File: src/rtl/aes_cipher_iter.sv
// Iterative AES forward cipher: one round per clock through a single shared round datapath.
// Byte n of a block sits at bits [8n+7:8n]; round key r is {rkey[4r+3], ..., rkey[4r]}.
module aes_cipher_iter #(
  parameter int Nk = 4,
  parameter int Nr = Nk + 6
) (
  input  logic                      clk,
  input  logic                      rst,
  input  logic [4*(Nr+1)-1:0][31:0] rkey,
  input  logic                      in_valid,
  output logic                      in_ready,
  input  logic [127:0]              pt,
  output logic                      out_valid,
  input  logic                      out_ready,
  output logic [127:0]              ct,
  output logic                      busy
);

  localparam int CW = $clog2(Nr + 1);

  localparam logic [0:255][7:0] SBOX = {
    128'h637c777bf26b6fc53001672bfed7ab76,
    128'hca82c97dfa5947f0add4a2af9ca472c0,
    128'hb7fd9326363ff7cc34a5e5f171d83115,
    128'h04c723c31896059a071280e2eb27b275,
    128'h09832c1a1b6e5aa0523bd6b329e32f84,
    128'h53d100ed20fcb15b6acbbe394a4c58cf,
    128'hd0efaafb434d338545f9027f503c9fa8,
    128'h51a3408f929d38f5bcb6da2110fff3d2,
    128'hcd0c13ec5f974417c4a77e3d645d1973,
    128'h60814fdc222a908846eeb814de5e0bdb,
    128'he0323a0a4906245cc2d3ac629195e479,
    128'he7c8376d8dd54ea96c56f4ea657aae08,
    128'hba78252e1ca6b4c6e8dd741f4bbd8b8a,
    128'h703eb5664803f60e613557b986c11d9e,
    128'he1f8981169d98e949b1e87e9ce5528df,
    128'h8ca1890dbfe6426841992d0fb054bb16
  };

  typedef enum logic [1:0] {
    IDLE  = 2'd0,
    ROUND = 2'd1,
    DONE  = 2'd2
  } state_e;

  state_e          state_q, state_d;
  logic [CW-1:0]   cnt_q, cnt_d;
  logic [127:0]    st_q, st_d;

  logic [127:0]    rk [Nr+1];
  logic [127:0]    sb, sr, mc, rnd;
  logic            last_round;

  function automatic logic [7:0] xtime(input logic [7:0] b);
    return {b[6:0], 1'b0} ^ (b[7] ? 8'h1b : 8'h00);
  endfunction

  genvar gi;

  generate
    for (gi = 0; gi <= Nr; gi++) begin : g_rk
      assign rk[gi] = rkey[4*gi +: 4];
    end

    // Byte (row r, col c) lives at index 4c+r; row r rotates left by r columns.
    for (gi = 0; gi < 16; gi++) begin : g_sub_shift
      assign sb[8*gi +: 8] = SBOX[st_q[8*gi +: 8]];
      assign sr[8*gi +: 8] = sb[8*((gi % 4) + 4*(((gi / 4) + (gi % 4)) % 4)) +: 8];
    end

    for (gi = 0; gi < 4; gi++) begin : g_mix
      logic [7:0] a0, a1, a2, a3;
      assign a0 = sr[32*gi +  0 +: 8];
      assign a1 = sr[32*gi +  8 +: 8];
      assign a2 = sr[32*gi + 16 +: 8];
      assign a3 = sr[32*gi + 24 +: 8];
      assign mc[32*gi +  0 +: 8] = xtime(a0) ^ xtime(a1) ^ a1 ^ a2 ^ a3;
      assign mc[32*gi +  8 +: 8] = a0 ^ xtime(a1) ^ xtime(a2) ^ a2 ^ a3;
      assign mc[32*gi + 16 +: 8] = a0 ^ a1 ^ xtime(a2) ^ xtime(a3) ^ a3;
      assign mc[32*gi + 24 +: 8] = xtime(a0) ^ a0 ^ a1 ^ a2 ^ xtime(a3);
    end
  endgenerate

  // The final round skips MixColumns.
  assign last_round = (cnt_q == CW'(Nr));
  assign rnd        = (last_round ? sr : mc) ^ rk[cnt_q];

  always_comb begin
    state_d  = state_q;
    cnt_d    = cnt_q;
    st_d     = st_q;
    in_ready = (state_q == IDLE) || ((state_q == DONE) && out_ready);
    case (state_q)
      IDLE: begin
        if (in_valid) begin
          st_d    = pt ^ rk[0];
          cnt_d   = CW'(1);
          state_d = ROUND;
        end
      end
      ROUND: begin
        st_d = rnd;
        if (last_round) begin
          state_d = DONE;
        end else begin
          cnt_d = cnt_q + CW'(1);
        end
      end
      DONE: begin
        if (out_ready) begin
          if (in_valid) begin
            st_d    = pt ^ rk[0];
            cnt_d   = CW'(1);
            state_d = ROUND;
          end else begin
            state_d = IDLE;
          end
        end
      end
      default: begin
        state_d = IDLE;
      end
    endcase
  end

  always_ff @(posedge clk or posedge rst) begin
    if (rst) begin
      state_q <= IDLE;
      cnt_q   <= '0;
      st_q    <= '0;
    end else begin
      state_q <= state_d;
      cnt_q   <= cnt_d;
      st_q    <= st_d;
    end
  end

  assign out_valid = (state_q == DONE);
  assign ct        = st_q;
  assign busy      = (state_q != IDLE);

endmodule
File: config.mk
export PLATFORM = asap7
export DESIGN_NAME = aes_cipher_iter
export DESIGN_NICKNAME = d
export VERILOG_FILES = /design/src/rtl/aes_cipher_iter.sv
export SDC_FILE = /design/constraint.sdc
export NUM_CORES = 2
export LEC_CHECK = 0
export BUFFER_PORTS_ARGS = -buffer_cell BUFx2_ASAP7_75t_R
export CAP_MARGIN = 20
export CORE_AREA = 2 2 55.7 55.9
export CORNER = TC
export DETAILED_ROUTE_END_ITERATION = 16
export DIE_AREA = 0 0 57.7 57.9
export HOLD_SLACK_MARGIN = 8.0
export PLACE_DENSITY_LB_ADDON = 0.15
export SYNTH_ARGS = -nofsm -noshare
export SYNTH_HDL_FRONTEND = slang
export SYNTH_SLANG_ARGS = --single-unit
export TNS_END_PERCENT = 1
File: constraint.sdc
# times in ps, capacitances in fF
create_clock -name clk -period 495 [get_ports clk]
set_input_delay 49.5 -clock clk [delete_from_list [all_inputs] [get_ports clk]]
set_output_delay 49.5 -clock clk [all_outputs]
set_load 5 [all_outputs]
=== Yosys cells after proc, flatten, opt, wreduce, memory -nomap -nowiden ===
Memories as Yosys holds them, arrays and structs flattened.
Index checks and enable logic that the tools add are counted.

* Register bits after elaboration: 134
* ROM bits: 32,768
* Input port bits: 1,540
* Output and inout bits: 131
* Logic and storage cells: 215
* Memories kept: 16

* Add/subtract/negate cells: 1
* Magnitude comparators: 17
* Equality and inequality tests: 7
* Multiplexer cells: 64
* Bitwise gates (word level): 99
* Reduce and logical (&&, ||, !) cells: 8

{| class="wikitable"
|+ Memory list
! memory !! depth !! bits a word !! rd ports !! clocked after Yosys merged registers in !! write ports !! line !! text
|-
| (name not given) || 256 || 8 || 1 || 0 || 0 || 67 || <nowiki>assign sb[8*gi +: 8] = SBOX[st_q[8*gi +: 8]];</nowiki>
|-
| (name not given) || 256 || 8 || 1 || 0 || 0 || 67 ||
|-
| (name not given) || 256 || 8 || 1 || 0 || 0 || 67 ||
|-
| (name not given) || 256 || 8 || 1 || 0 || 0 || 67 ||
|-
| (name not given) || 256 || 8 || 1 || 0 || 0 || 67 ||
|-
| (name not given) || 256 || 8 || 1 || 0 || 0 || 67 ||
|-
| 10 more memories || - || - || - || - || - || - ||
|}

{| class="wikitable"
|+ Operators by type and width
! kind !! count
|-
| 2-to-1 mux 128 bit || 5
|-
| binary-select mux 128 bit (select 4 bit) || 1
|-
| XOR 8 bit || 64
|-
| one-hot mux 128 bit (3 select lines) || 1
|-
| 2-to-1 mux 8 bit || 32
|-
| XOR 128 bit || 2
|-
| greater-or-equal comparator 9 bit, second input constant || 16
|-
| inverter 8 -> 9 bit || 16
|-
| XOR 8 x 5 -> 8 bit || 16
|-
| 2-to-1 mux 5 bit || 16
|-
| 2-to-1 mux 4 bit || 3
|-
| one-hot mux 4 bit (3 select lines) || 1
|-
| 2-to-1 mux 2 bit || 3
|-
| inequality test 2 bit, second input constant || 3
|-
| one-hot mux 2 bit (3 select lines) || 1
|-
| AND reduction 3 bit || 2
|-
| greater-or-equal comparator 5 bit, second input constant || 1
|-
| inverter 4 -> 5 bit || 1
|-
| adder 4 x 1 -> 4 bit, second input constant || 1
|-
| equality test 4 bit, second input constant || 1
|-
| nonzero test 3 bit || 1
|-
| equality test 2 x 1 -> 1 bit, second input constant || 1
|-
| equality test 2 bit, second input constant || 1
|-
| zero test 2 bit || 1
|-
| other kinds (6) || 6
|}

=== Logic depth before layout (Yosys ltp) ===
* Word-level depth: 13
* Gate-level depth with buffers: 16
* Mapped depth without buffers: 12

=== Worst setup path before layout ===
Ideal clock, no wire load.

* Path type: reg2reg
* Start: register st_q[116] (netlist: ct[116])
* End: register st_q[60] (netlist: ct[60])
* Setup time: 18.8 ps
* Arrival: 486.5 ps
* Required time: 476.2 ps
* Setup slack: -10.3 ps
* Cell stages (with the launch flop): 14
* Buffers on the path: 2
* Period minus slack after synthesis: 505.3 ps
* Cells stage by stage: DFFASRHQNx1 -> BUFx4f -> AND2x2 -> BUFx2 -> AO32x1 -> OR4x1 -> OA211x2 -> OR4x1 -> XOR2x2 -> XNOR2x2 -> XOR2x2 -> AO21x1 -> XNOR2x1 -> OA21x2

* Cells in the longest elaborated chain, start to end: 9

{| class="wikitable"
|+ Ends and longest elaborated chain
! element !! line !! text
|-
| start: declaration || 48 || <nowiki>logic [127:0] st_q, st_d;</nowiki>
|-
| start signal: assignment || 134 || <nowiki>st_q <= st_d;</nowiki>
|-
| inverter 8 -> 9 bit (implied by the code) || 67 ||
|-
| memory (256 x 8 bit) || - ||
|-
| 2-to-1 mux 8 bit (implied by the code) (2 in series) || 67 ||
|-
| XOR 8 bit (2 in series) || 80 || <nowiki>assign mc[32*gi + 24 +: 8] = xtime(a0) ^ a0 ^ a1 ^ a2 ^ xtime(a3);</nowiki>
|-
| 2-to-1 mux 128 bit || 86 || <nowiki>assign rnd = (last_round ? sr : mc) ^ rk[cnt_q];</nowiki>
|-
| XOR 128 bit || 86 ||
|-
| one-hot mux 128 bit (3 select lines) || 93 || <nowiki>case (state_q)</nowiki>
|}

No other way between the ends. The select of a mux whose other input is x is not followed.
A chain may end at the register's enable or synchronous reset.

=== Worst setup path in the final report ===
* Start: register st_q[83] (netlist: ct[83])
* End: register st_q[12] (netlist: ct[12])

* Cells in the longest elaborated chain, start to end: 12

{| class="wikitable"
|+ Ends and longest elaborated chain
! element !! line !! text
|-
| inverter 8 -> 9 bit (implied by the code) (*) || 67 ||
|-
| memory (256 x 8 bit) (*) || - ||
|-
| 2-to-1 mux 8 bit (implied by the code) (*) (2 in series) || 67 ||
|-
| 2-to-1 mux 5 bit || 55 || <nowiki>return {b[6:0], 1'b0} ^ (b[7] ? 8'h1b : 8'h00);</nowiki>
|-
| XOR 8 x 5 -> 8 bit || 55 ||
|-
| XOR 8 bit || 78 || <nowiki>assign mc[32*gi + 8 +: 8] = a0 ^ xtime(a1) ^ xtime(a2) ^ a2 ^ a3;</nowiki>
|-
| XOR 8 bit (*) (2 in series) || 78 ||
|-
| 2-to-1 mux 128 bit (*) || 86 ||
|-
| XOR 128 bit (*) || 86 ||
|-
| one-hot mux 128 bit (3 select lines) (*) || 93 ||
|}

Mark *: on every way between the ends. The rest lies on a longest branch, timed or not. The select of a mux whose other input is x is not followed.

==> impl_metrics.env <==
export IMPL_place_hpwl_um=63220
export IMPL_synth_seq_cells=134
export IMPL_cts_clk_slew_worst_paths_ps=17
export IMPL_clk_latency_ps=90
export IMPL_relSlewSlack=0.2036
export IMPL_grt_setup_unrepaired="true"
export IMPL_via_per_inst=9.744
export IMPL_arrival_ps=621
export IMPL_num_antenna_cells=0
export IMPL_die_h_um=57.90
export IMPL_critPathBufInv=4
export IMPL_preCtsSetupSlack_ps=-70.72
export IMPL_drcViolationCount=0
export IMPL_die_w_um=57.70
export IMPL_layout_common_cells="BUFx3 (2281), BUFx2 (1691), AO21x1 (1634)"
export IMPL_cp_cell_sequence="BUFx6f > BUFx6f > OR2x2 > NAND2x1 > AO221x1 > AO221x1 > AO221x1 > AO32x1 > BUFx3 > XNOR2x2 > BUFx6f > XOR2x2 > XNOR2x1 > AO21x2 > XNOR2x1 > AO21x1"
export IMPL_fin_skew_ps=16.32
export IMPL_holdPathStages=4
export IMPL_cp_end_kind="flop"
export IMPL_synth_cell_types=57
export IMPL_tightestPinTransition_ps=254.8
export IMPL_num_rows=199
export IMPL_grt_pass1_vias=139100
export IMPL_syn_inst=13170
export IMPL_yosys_area_share_xor_xnor=0.09336
export IMPL_final_nets=18030
export IMPL_final_common_cell="BUFx3"
export IMPL_syn_to_final_growth_pct=26.11
export IMPL_cp_startpoint="ct[83]"
export IMPL_fin_ws_ps=-60.81
export IMPL_outcome="complete, but fails checks"
export IMPL_synth_area_sq_mm=0.001375
export IMPL_r2r_worst_path_cells=16
export IMPL_crit_type="flop to flop"
export IMPL_gp_congestion=0.7727
export IMPL_die_area_sq_mm=0.003341
export IMPL_final_hold_viol_count=0
export IMPL_cts_tree="built"
export IMPL_worstSetupStartpointType="flop"
export IMPL_initial_core_util=0.4774
export IMPL_rr_startpoint="ct[83]"
export IMPL_yosysSeqAreaShare=0.03693
export IMPL_synth_comb_area_leader="compound AO/OA/AOI/OAI gates"
export IMPL_critPathRequiredTime_ps=560
export IMPL_synth_compound_area_frac=0.4678
export IMPL_drive_above_1_share=0.5429
export IMPL_grt_overflow=0
export IMPL_finalCriticalPeriod_ps=555.8
export IMPL_drt_wl_total_um=76110
export IMPL_vias=166700
export IMPL_slowest_delay_ps=78
export IMPL_hp_class="primary input to flop"
export IMPL_finalCritPeriodShare=1.123
export IMPL_final_antenna_net_count=0
export IMPL_setup_violations=128
export IMPL_grt_max_degree=111
export IMPL_hp_start="rkey[1307]"
export IMPL_grt_usage=0.2551
export IMPL_grt_first_pass_wirelength_um=101200
export IMPL_max_freq_ghz=1.799
export IMPL_cts_sinks=134
export IMPL_synthArstFlopShare=1.000
export IMPL_yosys_area_share_adder=0.002290
export IMPL_critical_path_top_delay_family="compound AO/OA/AOI/OAI gates"
export IMPL_numCtsBuffers=17
export IMPL_ios=1671
export IMPL_drv_cap=0
export IMPL_drt_first_pass_iters=6
export IMPL_num_fill_cells=16030
export IMPL_drt_iter0_drc=6384
export IMPL_syn_mean_instance_area_sq_um=0.1044
export IMPL_ys_warn_count=1
export IMPL_violations="setup timing"
export IMPL_cts_buffer_depth=2
export IMPL_ys_dominant_reg_cell="DFFASRHQNx1"
export IMPL_htreeDepth=4
export IMPL_root_buffer="BUFx16f"
export IMPL_cp_depth=16
export IMPL_cp_max_fo=15
export IMPL_coreArea_sq_mm=0.002881
export IMPL_port_buffers=1670
export IMPL_crit_path_top_delay_cell="DFFASRHQNx1"
export IMPL_drv_slew=0
export IMPL_drt_wirelength_per_cell_um=4.449
export IMPL_synthSimpleGateAreaFrac=0.2838
## per-stage QoR
stage	cells	setup TNS (ps)	hold WS [ps]	util	area [sq um]
after floorplan	13310	-20.14	61.83	-	1381
after global placement	16990	-4231	75.42	0.5925	1707
after detailed placement	16990	-4226	75.41	0.5925	1707
after CTS	17050	-4332	8.199	0.5991	1726
after global routing	17110	-5857	23.63	0.6020	1734
final	17110	-5368	27.24	0.6020	1734
## cells in the mapped netlist (11+ instances only)
| master | number | share of area |
|---|---|---|
| OA31x2 | 36 | 0.0057 |
| AO221x1 | 443 | 0.047 |
| AOI22x1 | 84 | 0.0089 |
| INVx2 | 26 | 0.0011 |
| BUFx4f | 28 | 0.0024 |
| BUFx3 | 271 | 0.017 |
| INVx1 | 654 | 0.021 |
| XNOR2x1 | 181 | 0.023 |
| AO21x1 | 1664 | 0.11 |
| AOI21x1 | 214 | 0.018 |
| XOR2x1 | 13 | 0.0017 |
| AOI221x1 | 82 | 0.012 |
| OA211x2 | 1059 | 0.090 |
| AND3x1 | 437 | 0.028 |
| AO222x2 | 166 | 0.021 |
| NAND2x1 | 1361 | 0.087 |
| XNOR2x2 | 417 | 0.049 |
| AND5x1 | 27 | 0.0023 |
| DFFASRHQNx1 | 134 | 0.037 |
| AO22x1 | 83 | 0.0079 |
| NOR2x1 | 359 | 0.023 |
| OR2x2 | 214 | 0.014 |
| AO211x2 | 30 | 0.0051 |
| BUFx6f | 43 | 0.0046 |
| MAJx2 | 24 | 0.0023 |
| XOR2x2 | 172 | 0.020 |
| AO31x2 | 33 | 0.0056 |
| OAI22x1 | 39 | 0.0041 |
| OA22x2 | 38 | 0.0040 |
| OA21x2 | 841 | 0.062 |
| OR4x1 | 158 | 0.012 |
| AOI211x1 | 91 | 0.012 |
| OR5x1 | 38 | 0.0032 |
| AO33x2 | 12 | 0.0013 |
| BUFx2 | 1298 | 0.069 |
| AND4x1 | 127 | 0.0094 |
| OA222x2 | 36 | 0.0046 |
| OAI21x1 | 258 | 0.022 |
| NAND3x1 | 20 | 0.0023 |
| NOR3x1 | 30 | 0.0035 |
| AND2x2 | 825 | 0.052 |
| OA33x2 | 33 | 0.0035 |
| OR3x1 | 722 | 0.046 |
| INVx3 | 11 | 0.00058 |
| AO32x1 | 308 | 0.026 |
## kinds of logic after synthesis
group | after synthesis
compound gates | 5558
fa+ha+maj | 24
simple gates | 4339
flops | 134
other cells | 1
xor+xnor | 783
buf+inv | 2333
## flip-flops by register name, summed over array words and instances, names as in the netlist
| name | cells |
|---|---|
| cnt_q | 4 |
| state_q | 2 |
| ct | 128 |
## worst reg2reg max path, stage by stage (launching register included)
cell         delay (ps)
DFFASRHQNx1          78
BUFx6f               39
BUFx6f               29
OR2x2                36
NAND2x1              13
AO221x1              30
AO221x1              27
AO221x1              32
AO32x1               39
BUFx3                25
XNOR2x2              38
BUFx6f               20
XOR2x2               33
XNOR2x1              22
AO21x2               29
XNOR2x1              25
AO21x1               27
## timing repair
item	CTS	global route
setup buffers	8	48
gates resized for setup	142	75
pin swaps	64	56
hold endpoints to repair	40	0
endpoints found under the setup margin	128	128
gates cloned	0	4
hold buffers	21	0
## worst paths after layout
path	slack, ps	to
max	-61	ct[12]
min	27	ct[27]
max reg2reg	-61	ct[12]
min reg2reg	84	ct[43]
max in group asynchronous	299	ct[29]
min in group asynchronous	40	ct[59]
## final cells by class
type | count | area (sq um) | area share
Timing Repair Buffer | 4810 | 449.2 | 0.2590
Tie cell | 134 | 5.861 | 0.003379
Sequential cell | 134 | 50.80 | 0.02929
Inverter | 692 | 31.89 | 0.01838
Clock buffer | 17 | 7.319 | 0.004220
Multi-Input combinational cell | 10700 | 1169 | 0.6738
Clock inverter | 15 | 3.295 | 0.001900
Tap cell | 599 | 17.47 | 0.01007
## metal layers
metal | GRT usage | up-vias | wire length [um]
M7 | 0.001941 | - | 70
M6 | 0.006645 | 16 | 351
M5 | 0.1401 | 248 | 7652
M4 | 0.2076 | 3982 | 17880
M3 | 0.4554 | 22750 | 31410
M2 | 0.4610 | 84800 | 18740
M1 | - | 54870 | -
Power is not shown: default switching activity piles up to over one toggle a cycle in this logic, so the estimate is an artifact.
